**config.mk**
```make
export PLATFORM = asap7
export DESIGN_NAME = logic_serial_unit
export DESIGN_NICKNAME = d
export VERILOG_FILES = /design/src/rtl/logic_serial_pkg.sv /design/src/rtl/logic_digit_op.sv /design/src/rtl/logic_serial_unit.sv
export SDC_FILE = /design/constraint.sdc
export NUM_CORES = 1
export LEC_CHECK = 0
export BUFFER_PORTS_ARGS = -buffer_cell BUFx2_ASAP7_75t_R
export CAP_MARGIN = 20
export CORE_MARGIN = 1.5
export CORE_UTILIZATION = 45
export CORNER = BC
export DETAILED_ROUTE_END_ITERATION = 8
export GPL_ROUTABILITY_DRIVEN = 1
export PLACE_DENSITY = 0.74
export SETUP_SLACK_MARGIN = 15.0
export SLEW_MARGIN = 0
export SYNTH_ARGS = -nofsm -noshare
export SYNTH_HDL_FRONTEND = slang
export SYNTH_SLANG_ARGS = --single-unit
```
**constraint.sdc**
```tcl
# times in ps, capacitances in fF
create_clock -name clk -period 205 [get_ports clk]
set_clock_uncertainty 5 [all_clocks]
set_input_delay 10.25 -clock clk [delete_from_list [all_inputs] [get_ports clk]]
set_output_delay 10.25 -clock clk [all_outputs]
set_load 1 [all_outputs]
```
**src/rtl/logic_serial_pkg.sv**
```systemverilog
// logic_serial_pkg: opcode encodings and FSM states shared by the serial logic unit
package logic_serial_pkg;
   localparam logic [2:0] OP_NOT  = 3'b000;
   localparam logic [2:0] OP_AND  = 3'b001;
   localparam logic [2:0] OP_OR   = 3'b010;
   localparam logic [2:0] OP_XOR  = 3'b011;
   localparam logic [2:0] OP_NOR  = 3'b100;
   localparam logic [2:0] OP_NAND = 3'b101;
   localparam logic [2:0] OP_XNOR = 3'b110;
   localparam logic [2:0] OP_PASS = 3'b111;
   typedef enum logic [1:0] {
      S_IDLE = 2'd0,
      S_RUN  = 2'd1,
      S_DONE = 2'd2
   } state_e;
endpackage

```
**src/rtl/logic_digit_op.sv**
```systemverilog
// logic_digit_op: one digit-wide bitwise slice shared by every digit of an operation
module logic_digit_op
   import logic_serial_pkg::*;
#(
   parameter int DIGIT = 4
) (
   input  logic [2:0]       op_i,
   input  logic [DIGIT-1:0] x_i,
   input  logic [DIGIT-1:0] y_i,
   output logic [DIGIT-1:0] z_o
);
   // eight-way function select; PASS falls through to the default
   always_comb begin
      case (op_i)
         OP_NOT:  z_o = ~x_i;
         OP_AND:  z_o = x_i & y_i;
         OP_OR:   z_o = x_i | y_i;
         OP_XOR:  z_o = x_i ^ y_i;
         OP_NOR:  z_o = ~(x_i | y_i);
         OP_NAND: z_o = ~(x_i & y_i);
         OP_XNOR: z_o = ~(x_i ^ y_i);
         default: z_o = x_i;
      endcase
   end
endmodule

```
**src/rtl/logic_serial_unit.sv**
```systemverilog
// logic_serial_unit: digit-serial bitwise logic unit, LSB digit first, with zero flag
module logic_serial_unit
   import logic_serial_pkg::*;
#(
   parameter int WIDTH = 16,
   parameter int DIGIT = 4
) (
   input  logic             clk,
   input  logic             rst_n,
   input  logic             in_valid_i,
   output logic             in_ready_o,
   input  logic [2:0]       op_i,
   input  logic [WIDTH-1:0] a_i,
   input  logic [WIDTH-1:0] b_i,
   output logic             out_valid_o,
   input  logic             out_ready_i,
   output logic [WIDTH-1:0] result_o,
   output logic             zero_o
);
   localparam int NDIG = WIDTH / DIGIT;
   localparam int CW   = NDIG > 1 ? $clog2(NDIG) : 1;

   if (WIDTH % DIGIT != 0) begin : g_width_chk
      $error("logic_serial_unit: WIDTH must be a multiple of DIGIT");
   end

   state_e           state_q;
   logic [CW-1:0]    cnt_q;
   logic [WIDTH-1:0] a_q, b_q, res_q, res_d;
   logic [2:0]       op_q;
   logic             zero_q;
   logic [DIGIT-1:0] slice;

   logic_digit_op #(.DIGIT(DIGIT)) u_digit (
      .op_i(op_q),
      .x_i (a_q[DIGIT-1:0]),
      .y_i (b_q[DIGIT-1:0]),
      .z_o (slice)
   );

   assign res_d       = {slice, res_q[WIDTH-1:DIGIT]};
   assign in_ready_o  = state_q == S_IDLE;
   assign out_valid_o = state_q == S_DONE;
   assign result_o    = res_q;
   assign zero_o      = zero_q;

   // capture on handshake, shift one digit per RUN cycle, hold result until consumed
   always_ff @(posedge clk or negedge rst_n) begin
      if (!rst_n) begin
         state_q <= S_IDLE;
         cnt_q   <= '0;
         a_q     <= '0;
         b_q     <= '0;
         op_q    <= '0;
         res_q   <= '0;
         zero_q  <= 1'b0;
      end else begin
         case (state_q)
            S_IDLE: if (in_valid_i) begin
               a_q     <= a_i;
               b_q     <= b_i;
               op_q    <= op_i;
               cnt_q   <= '0;
               state_q <= S_RUN;
            end
            S_RUN: begin
               a_q   <= a_q >> DIGIT;
               b_q   <= b_q >> DIGIT;
               res_q <= res_d;
               cnt_q <= cnt_q + CW'(1);
               if (cnt_q == CW'(NDIG - 1)) begin
                  zero_q  <= ~|res_d;
                  state_q <= S_DONE;
               end
            end
            S_DONE: if (out_ready_i) state_q <= S_IDLE;
            default: state_q <= S_IDLE;
         endcase
      end
   end
endmodule
```
==> summary.txt, run 1 <==
Logic synthesis
  – Synthesis Warnings: 1
  – Mapped cell area: 42.3 µm²
  – Seq/Total Area, Yosys: between 50% and 60%
  – Post-synthesis cell count: 280
  – Dominant synthesized flop cell: DFFASRHQNx1
  – Yosys reg bits: 56
  – Distinct cells, synth: 29
  – Synthesized area per cell: 0.151 µm²
  – FFs w/ async S/R, synth: 100%

CTS
  – CTS Buffer Depth: 2
  – Clk slew on worst S/H paths: ~36 ps
  – Clock sinks: 56
  – Worst-skew pair later-pin latency: 43 ps
  – Root Buffer: BUFx2
  – Number of buffers created by CTS: 5
  – CTS tree: done
  – H-tree depth: 2

Setup path
  – Crit start category: register
  – Critical path arrival: ~220 ps
  – Slowest stage delay, CP: 53 ps
  – CP max FO: 11
  – Crit. End Element: register
  – Crit path buffers/inverters: 1
  – Critical path class: reg2reg
  – Req. time, crit path: approximately 230 ps
  – CP max stage cell: DFFASRHQNx1
  – CP top delay family: compound AO/OA/AOI/OAI gates
  – Crit-path cells: INVx3 > OR3x1 > OA21x2 > OA211x2 > AOI21x1 > AO32x2

Min path
  – Hold/Removal Path Class: in2async

STA
  – Setup_tns: 0 ps
  – Setup violators final: 0
  – Period utilization: a little over nine tenths
  – Max Freq: 5130 MHz
  – RSZ-0062 raised after global routing: yes
  – Count of final hold-check violations: 0
  – Worst slew pin tran: 66.2 ps
  – Fin. max-slew vios: 0
  – Tmin final: 195 ps
  – Relative slew slack: between 70 and 80%

Pwr
  – Switching share of power: 40.4%
  – Sw power: 1.06 mW
  – Clock share of power: 7.5%
  – Internal Pwr Total: between 1.5 and 2 mW
  – Gate power share: 59.2%
  – Power Density: around 45,000 nW/µm²
  – Max rail drop VDD: approximately 11 mV
  – Sequential share of power: 33.4%
  – Leak: 27.4 nW

Global routing
  – Remaining global-route overflow: 0
  – Largest net degree at the start of global routing: slightly above 40
  – Total track usage: 6.79%
  – Vias in the first global route: 3,201
  – Global-route wire length before repair: between 1000 and 1500 µm

Routing
  – Vias: 3,454
  – Via density: approximately 6.1
  – Drt drc: 0
  – First drt pass iteration count: 4
  – Final ANT Viol Nets: 0
  – 1st-iter DRT viols: 144
  – Wirelength, routed: 911 µm
  – Wirelength per Cell: ~1.6 µm

Placement
  – Gpl congestion: between 0.5 and 0.6
  – DP Cell Count: 452
  – Port buffer count: 57
  – Post-DP HPWL: 608 µm

Cells and area
  – Syn-to-layout area delta: 38.9%
  – Final std cells w/o fill: ~560
  – Sequential Area: 21.2 µm²
  – Fin nets: 530
  – Multi-input logic area: 18.0 µm²
  – Filler cells: 430
  – N_diodes: 0
  – Share of layout cells above drive strength 1: 47.4%

Floorplan
  – Die X: 12.7 µm
  – Rows: 35
  – Die H: 12.7 µm
  – Die area: 161 µm²
  – Top Ports: 58
  – Starting Density: a little under half
  – CORE AREA: 91.3 µm²

Run status
  – Outcome: finished clean

Flow run
  – Max Cap Violations: 0
==> worst min-delay path, cell delays in order <==
cell,delay (ps)
BUFx2,10
BUFx2,11
BUFx2,11
BUFx2,14
BUFx6f,22
==> cell type report <==
cell class              instances  share of cell area, %
flip-flops and latches         56                   36.1
multi-input cells             173                   30.7
repair buffers                167                   21.8
tie cells                      56                   4.17
well taps                      70                   3.48
inverters                      32                   2.51
clock buffers                   7                   1.04
clock inverters                 1                  0.149
==> timing repair <==
item                                   4_1_cts  5_1_grt
setup endpoints to repair                    2       24
setup buffers                                4        9
gates resized for setup                      0        2
endpoints found under the hold margin       63        3
hold buffers                                86        3
==> final timing paths <==
check	cells past startpoint	slack, ps	start	to
max	6	10	op_q[2]	zero_o
min	5	6	rst_n	state_q[1]
max reg2reg	6	10	op_q[2]	zero_o
min reg2reg	1	35	a_q[4]	a_q[4]
max in group asynchronous	5	163	rst_n	b_q[7]
min in group clk	6	8	out_ready_i	state_q[1]
==> metrics by stage <==
step	power, mW	area [µm²]	utilization, %	hold slack, ps	setup WS (ps)
2_1_floorplan	2.10	44.7	-	-11.7	14.0
3_3_place_gp	2.26	50.2	55.0	12.4	12.3
3_5_place_dp	2.28	50.2	55.0	12.9	7.24
4_1_cts	2.56	57.6	63.1	0.105	7.28
5_1_grt	2.72	58.7	64.3	2.09	3.57
6_report	2.62	58.7	64.3	6.48	9.94
==> power by group through the flow <==
stage	Clock, mW	Combinational [mW]	Sequential [mW]
floorplan	0	1.24	0.858
global placement	0	1.36	0.899
detailed placement	0	1.38	0.904
CTS	0.198	1.49	0.876
global route	0.209	1.63	0.888
finish	0.196	1.55	0.875
==> cell families after synthesis <==
logic type,count (synthesis),synth area share [%]
AO/OA/AOI/OAI,106,28.3
AND/OR/NAND/NOR,67,14.3
flip-flops,56,50.2
buffers and inverters,50,7.07
other,1,0.103
==> cells in the final DEF (no fill, tap or decap), types with 14 or more instances in the layout <==
cell and n:
BUFx2 152, DFFASRHQNx1 56, TIEHIx1 56, INVx1 29, NAND2x1 27, AOI21x1 26
OA211x2 25, OA21x2 18, OR3x1 16, BUFx3 16, AO21x1 14
==> routing by layer <==
layer | share of wire (%) | up-vias | wire, µm | track usage (%)
M2 | 35 | 1866 | 323 | 14.7
M1 | - | 1345 | - | -
M3 | 51 | 208 | 467 | 14.3
M6 | 0 | 0 | 0 | 0
M5 | 3.4 | 0 | 31 | 1.58
M4 | 9.7 | 35 | 88 | 2.37
M7 | 0 | - | 0 | 0
==> synthesized netlist by cell type, types with 2 or more instances <==
library cell	count	area, µm²
DFFASRHQNx1	56	21.2
INVx1	29	1.27
NAND2x1	27	2.36
AOI21x1	26	3.03
OA211x2	25	2.92
OA21x2	18	1.84
OR3x1	16	1.40
AO21x1	14	1.22
BUFx2	13	0.948
AO32x1	11	1.28
AND2x2	7	0.612
AND3x1	5	0.437
NOR2x1	5	0.437
OAI21x1	5	0.583
AOI211x1	4	0.700
BUFx3	2	0.175
BUFx6f	2	0.292
INVx2	2	0.117
NAND2x2	2	0.292
OR4x1	2	0.204
==> flip-flops by register name, indices dropped and copies added (netlist names) <==
signal and flops:
cnt_q 2, a_q 16, op_q 3, zero_o 1
b_q 16, state_q 2, result_o 16
No activity file was read; power rests on OpenSTA's default activity.
==> run 2: changes to the inputs <==
--- a/config.mk
+++ b/config.mk
@@ -12,7 +12,8 @@
 export CORNER = BC
 export DETAILED_ROUTE_END_ITERATION = 8
 export GPL_ROUTABILITY_DRIVEN = 1
-export PLACE_DENSITY = 0.74
+export MAX_ROUTING_LAYER = M5
+export PLACE_DENSITY = 0.68
 export SETUP_SLACK_MARGIN = 15.0
 export SLEW_MARGIN = 0
 export SYNTH_ARGS = -nofsm -noshare
==> run 2 against run 1 <==
  * Clock-buffer cell count unchanged
  * Hold slack worse by 2.4 ps
  * Cell count shrank 0.53%
  * Combinational power is essentially flat
  * Critical path type unchanged
  * Critical endpoint unchanged
  * Largest cell class unchanged
  * Highest routed layer unchanged
==> summary.txt, run 2 (synthesized netlist as in run 1, its figures left out) <==
Run status
  – Outcome: finished clean

STA
  – Period utilization: 92.8% (-2.4 points)
  – RSZ-0062 raised after global routing: yes
  – Worst slew pin tran: 111 ps (+44.6 ps)
  – Tmin final: 190 ps (-4.90 ps)
  – Max Freq: 5260 MHz (+2.6%)
  – Fin. max-slew vios: 0 (unchanged)
  – Relative slew slack: 65.4% (-14 points)
  – Count of final hold-check violations: 0 (unchanged)
  – Worst Hold Margin: 4.05 ps (-2.43 ps)
  – Setup violators final: 0 (unchanged)
  – Setup_tns: 0 ps (unchanged)

CTS
  – CTS tree: done
  – Clk slew on worst S/H paths: 38 ps (about the same)
  – H-tree depth: 2 (unchanged)
  – Number of buffers created by CTS: 5 (unchanged)
  – Worst-skew pair later-pin latency: 44 ps (about the same)
  – Clock sinks: 56 (unchanged)
  – CTS Buffer Depth: 2 (unchanged)
  – Root Buffer: BUFx2

Floorplan
  – Die area: 161 µm² (unchanged)
  – Die H: 12.7 µm (unchanged)
  – Starting Density: 46.3% (unchanged)
  – CORE AREA: 91.3 µm² (unchanged)
  – Die X: 12.7 µm (unchanged)
  – Top Ports: 58 (unchanged)
  – Rows: 35 (unchanged)

Global routing
  – Largest net degree at the start of global routing: 33 (-20%)
  – Total track usage: 9.01% (+2.2 points)
  – Vias in the first global route: 3,260 (+1.8%)
  – Remaining global-route overflow: 0 (unchanged)
  – Global-route wire length before repair: 1500 µm (+0.53%)

Pwr
  – Final Power: 2.62 mW (about the same)
  – Max rail drop VDD: 11.7 mV (+2.6%)
  – Power Density: 44,600 nW/µm² (about the same)
  – Leak: 27.4 nW (+0.17%)

Routing
  – Final ANT Viol Nets: 0 (unchanged)
  – Wirelength, routed: 922 µm (+1.2%)
  – Via density: 6.20 (+0.92%)
  – Vias: 3,467 (+0.38%)
  – First drt pass iteration count: 4 (unchanged)
  – Drt drc: 0 (unchanged)
  – WL M2: 347 µm (+7.4%)
  – 1st-iter DRT viols: 140 (-2.8%)
  – Wirelength per Cell: 1.65 µm (+1.8%)
  – Routed wl M4: 70 µm (-20%)
  – WL M3: 470 µm (+0.64%)

Setup path
  – Slowest stage delay, CP: 54 ps (about the same)
  – Critical path class: reg2reg
  – Crit path buffers/inverters: 1 (unchanged)
  – Req. time, crit path: 233 ps (+3 ps)
  – Crit-path cells: INVx2 > OR3x2 > AO21x1 > AO32x1 > NOR2x1 > AO32x2
  – Crit. End Element: register
  – Crit. Startpoint: op_q[2]
  – RR Startpoint: op_q[2]
  – Critical path arrival: 218 ps (-2 ps)
  – CP max stage cell: DFFASRHQNx1
  – CP top delay family: compound AO/OA/AOI/OAI gates
  – R2r setup slk: 15 ps (+5 ps)
  – CP max FO: 7 (-4)
  – Crit start category: register

Cells and area
  – Most frequent cells in the layout: BUFx2, DFFASRHQNx1, TIEHIx1
  – Share of layout cells above drive strength 1: 47.0% (-0.32 points)
  – Post-route core utilization: 64.2% (about the same)
  – Filler cells: 503 (+17%)
  – Syn-to-layout area delta: 38.8% (about the same)
  – N_diodes: 0 (unchanged)
  – Sequential Area: 21.2 µm² (unchanged)
  – Multi-input logic area: 18.1 µm² (+0.57%)
  – Leading cell type in the layout, fill and taps excluded: BUFx2
  – Final std cells w/o fill: 559 (-0.53%)
  – Fin nets: 527 (-0.57%)

Min path
  – Hold/Removal Path Class: in2async

Placement
  – Post-DP HPWL: 598 µm (-1.5%)
  – Port buffer count: 57 (unchanged)
  – DP Cell Count: 453 (+0.22%)
  – Gpl congestion: 0.577 (+6.8%)

Flow run
  – Max Cap Violations: 0 (unchanged)
## run 2: cell count changes in the layout (fill, tap and decap cells not counted)
cell / previous run / this run
BUFx3: 16 / 7
BUFx4: 0 / 1
BUFx4f: 0 / 1
BUFx6f: 4 / 7
INVx2: 1 / 2
INVx3: 2 / 1
OA21x2: 18 / 19
## run 2: per-stage QoR
step	instance area [µm²]	setup WS, ps
after floorplan	44.7	14.0
after global placement	50.3	11.0
after detailed placement	50.3	10.6
after CTS	58.2	13.1
after global routing	58.7	7.55
final	58.7	14.8
## run 2: power by group
group          internal (mW)  switching, mW  leakage [nW]
registers              0.704          0.159          6.53
clock network         0.0654          0.132         0.478
logic                  0.792          0.768          20.4
## run 2: worst paths after layout
path / cells after the start / endpoint
setup / recovery: 6 / zero_o
hold / removal: 5 / b_q[11]
setup reg to reg: 6 / zero_o
hold reg to reg: 1 / a_q[4]
max in group asynchronous: 5 / b_q[12]
min in group clk: 5 / op_q[0]
## run 2: what timing repair did
action | 4_1_cts | 5_1_grt
setup buffers | 6 | 1
pin swaps | 3 | 0
gates cloned | 0 | 2
setup endpoints to repair | 15 | 15
gates resized for setup | 2 | 4
hold buffers | 89 | 0
hold endpoints to repair | 67 | 0
## run 2: per-layer routing
metal | up-vias | GRT usage (%) | share of wire [%]
M7 | - | - | 0
M5 | 0 | 1.98 | 3.7
M3 | 164 | 14.5 | 51
M1 | 1341 | - | -
M2 | 1928 | 15.2 | 38
M4 | 34 | 1.93 | 7.6
M6 | 0 | - | 0
## run 2: worst min-delay path, delay by kind of cell
| kind | cells | cell delay (ps) |
|---|---|---|
| buffers and inverters | 5 | 70 |
## run 2: area by class of cell
type / instances / share of cell area (%)
clock buffers: 7 / 1.04
inverters: 32 / 2.48
tie cells: 56 / 4.17
well taps: 70 / 3.48
clock inverters: 1 / 0.149
multi-input cells: 174 / 30.9
repair buffers: 163 / 21.6
flip-flops and latches: 56 / 36.2
==> run 3: changes to the inputs <==
--- a/config.mk
+++ b/config.mk
@@ -5,6 +5,7 @@
 export SDC_FILE = /design/constraint.sdc
 export NUM_CORES = 1
 export LEC_CHECK = 0
+export ABC_AREA = 1
 export BUFFER_PORTS_ARGS = -buffer_cell BUFx2_ASAP7_75t_R
 export CAP_MARGIN = 20
 export CORE_MARGIN = 1.5
@@ -13,9 +14,8 @@
 export DETAILED_ROUTE_END_ITERATION = 8
 export GPL_ROUTABILITY_DRIVEN = 1
 export MAX_ROUTING_LAYER = M5
-export PLACE_DENSITY = 0.68
-export SETUP_SLACK_MARGIN = 15.0
-export SLEW_MARGIN = 0
+export PLACE_DENSITY = 0.67
+export SETUP_SLACK_MARGIN = 50.0
 export SYNTH_ARGS = -nofsm -noshare
 export SYNTH_HDL_FRONTEND = slang
 export SYNTH_SLANG_ARGS = --single-unit
==> run 3 against run 2 <==
  * Hold slack worse by 1.2 ps
  * Register-to-register slack better by 10 ps
  * Critical path type unchanged
  * Non-clock buffer count is 36 higher
  * Via count is 12% higher
  * Clock power is 27% higher
  * Critical endpoint is now result_o[12]
  * Wire length is 14% higher
  * Power is 30% higher
==> summary.txt, run 3 <==
Routing
  – Top routing layer in use: M5
  – Drt drc: 0 (unchanged)
  – Wirelength per Cell: 1.61 µm (-2.3%)
  – Routed wl M4: 72 µm (+2.9%)
  – Via density: 5.95 (-4.1%)
  – Final ANT Viol Nets: 0 (unchanged)
  – WL M3: 556 µm (+18%)
  – First drt pass iteration count: 4 (unchanged)
  – WL M2: 376 µm (+8.4%)
  – Vias: 3,889 (+12%)
  – 1st-iter DRT viols: 74 (-47%)
  – Wirelength, routed: 1050 µm (+14%)

Setup path
  – Slowest stage delay, CP: 47 ps (-6 ps)
  – CP top delay family: simple AND/OR/NAND/NOR gates
  – CP max FO: 8 (+1)
  – Crit path buffers/inverters: 1 (unchanged)
  – Crit start category: register
  – Crit. Startpoint: op_q[1]
  – Critical path class: reg2reg
  – CP max stage cell: DFFASRHQNx1
  – Req. time, crit path: 232 ps (-2 ps)
  – Crit. End Element: register
  – Critical path arrival: 207 ps (-12 ps)
  – RR Startpoint: op_q[1]
  – Crit-path cells: BUFx6f > NAND2x2 > NOR2x1 > OAI21x1 > NAND3x1 > OAI21x1 > NOR2x1 > AO21x2

Placement
  – Port buffer count: 57 (unchanged)
  – Post-DP HPWL: 683 µm (+14%)
  – DP Cell Count: 519 (+15%)
  – Gpl congestion: 0.556 (-3.6%)
  – Placed Area: 56.7 µm² (+13%)
  – Worst setup slack after placement: 21.8 ps (+11.1 ps)

Cells and area
  – Syn-to-layout area delta: 45.5%
  – N_diodes: 0 (unchanged)
  – Post-Layout Inst Area: 71.2 µm² (+21%)
  – Final std cells w/o fill: 654 (+17%)
  – Post-route core utilization: 66.9% (+2.6 points)
  – Filler cells: 553 (+9.9%)
  – Share of layout cells above drive strength 1: 47.9% (+0.89 points)
  – Fin nets: 616 (+17%)
  – Leading cell type in the layout, fill and taps excluded: BUFx2
  – Most frequent cells in the layout: BUFx2, DFFASRHQNx1, TIEHIx1

Pwr
  – Clock share of power: 7.4% (about the same)
  – Leak: 36.7 nW (+34%)
  – Sw power: 1.43 mW (+35%)
  – Gate power share: 67.2% (+7.7 points)
  – Switching share of power: 42.1% (+1.6 points)
  – Max rail drop VDD: 16.2 mV (+39%)
  – Power Density: 47,800 nW/µm² (+7.1%)
  – Sequential share of power: 25.5% (-7.4 points)
  – Internal Pwr Total: 1.97 mW (+26%)
  – Final Power: 3.40 mW (+30%)

Floorplan
  – Die X: 13.4 µm (+5.8%)
  – CORE AREA: 106 µm² (+16%)
  – Rows: 38 (+8.6%)
  – Die area: 180 µm² (+12%)
  – Die H: 13.4 µm (+5.8%)
  – Starting Density: 46.0% (-0.29 points)
  – Top Ports: 58 (unchanged)

Logic synthesis
  – Yosys reg bits: 56 (unchanged)
  – Largest cells by area after synthesis: DFFASRHQNx1, NAND2x1, NOR2x1
  – Synthesized area per cell: 0.144 µm² (-4.7%)
  – Distinct cells, synth: 32 (+10%)
  – Synthesis Warnings: 1 (unchanged)
  – Mapped cell area: 48.9 µm² (+16%)
  – Top-count cell post-synth: DFFASRHQNx1
  – Commonest cells post-synth: DFFASRHQNx1, NAND2x1, INVx1, NOR2x1
  – Seq/Total Area, Yosys: 43.4% (-6.8 points)
  – Yosys top cell by area: DFFASRHQNx1
  – Post-synthesis cell count: 340 (+21%)
  – Post-synth top area share: 43.4% (-6.8 points)
  – FFs w/ async S/R, synth: 100% (unchanged)
  – Dominant synthesized flop cell: DFFASRHQNx1

Global routing
  – Remaining global-route overflow: 0 (unchanged)
  – Global-route wire length before repair: 1690 µm (+12%)
  – Vias in the first global route: 3,705 (+14%)
  – Largest net degree at the start of global routing: 33 (unchanged)
  – Total track usage: 9.22% (+0.21 points)

STA
  – Relative slew slack: 71.2% (+5.8 points)
  – Worst slew pin tran: 92.2 ps (-18.6 ps)
  – Final WS setup: 25.0 ps (+10.1 ps)
  – Fin. max-slew vios: 0 (unchanged)
  – Count of final hold-check violations: 0 (unchanged)
  – Setup_tns: 0 ps (unchanged)
  – Max Freq: 5550 MHz (+5.6%)
  – Period utilization: 87.8% (-4.9 points)
  – RSZ-0062 raised after global routing: yes
  – Worst Hold Margin: 2.88 ps (-1.17 ps)
  – Setup violators final: 0 (unchanged)
  – Tmin final: 180 ps (-10.1 ps)

Min path
  – Hold/Removal Path Class: in2reg
  – Hold_sp: b_i[3]

CTS
  – Worst-skew pair later-pin latency: 45 ps (about the same)
  – H-tree depth: 2 (unchanged)
  – CTS Buffer Depth: 2 (unchanged)
  – Root Buffer: BUFx2
  – Number of buffers created by CTS: 5 (unchanged)
  – CTS tree: done
  – Clk slew on worst S/H paths: 35 ps (-3 ps)
  – Clock sinks: 56 (unchanged)

Run status
  – Outcome: finished clean

Flow run
  – Max Cap Violations: 0 (unchanged)
-- run 3: worst min-delay path, cell delays in order --
cell,delay (ps)
BUFx2,10
BUFx2,13
OA211x2,21
AO21x1,13
-- run 3: final cells by class --
class / instances / area, µm² / share of cell area [%]
inverters: 44 / 2.23 / 3.14
clock buffers: 8 / 1.01 / 1.41
repair buffers: 199 / 18.1 / 25.4
multi-input cells: 215 / 24.0 / 33.7
tie cells: 56 / 2.45 / 3.44
flip-flops and latches: 56 / 21.2 / 29.8
well taps: 76 / 2.22 / 3.11
-- run 3: path summary, 6_finish.rpt --
kind | end | slack [ps] | cells past startpoint
max in group asynchronous | a_q[15] | 118 | 7
max reg2reg | result_o[12] | 25 | 8
min in group asynchronous | a_q[0] | 11 | 6
min | b_q[3] | 3 | 4
max | result_o[12] | 25 | 8
min reg2reg | a_q[11] | 35 | 1
-- run 3: layer usage --
| metal | vias up | track usage (%) |
|---|---|---|
| M7 | - | - |
| M6 | 0 | - |
| M5 | 0 | 2.46 |
| M4 | 51 | 1.69 |
| M3 | 192 | 15.5 |
| M2 | 2120 | 14.6 |
| M1 | 1526 | - |
-- run 3: what timing repair did --
item,CTS,global route
hold buffers,87,2
cloned,5,5
hold endpoints to repair,92,6
setup endpoints to repair,50,55
pin swaps,6,11
setup buffers,24,4
resized for setup,52,15
-- run 3: cell families (layout without fill, tap and decap cells) --
kind of cell,after synthesis,after routing,share of synthesized area [%]
AND/OR/NAND/NOR,117,117,24.1
AO/OA/AOI/OAI,93,93,20.7
buffers and inverters,68,251,10.0
flip-flops,56,56,43.4
XOR/XNOR,5,5,1.64
other,1,56,0.0894
-- run 3: power groups by stage --
stage	registers [mW]	logic (mW)	clock network, mW
2_1_floorplan	0.828	1.59	0
5_1_grt	0.878	2.38	0.263
3_3_place_gp	0.881	1.66	0
6_report	0.866	2.29	0.251
3_5_place_dp	0.884	1.67	0
4_1_cts	0.868	2.15	0.251
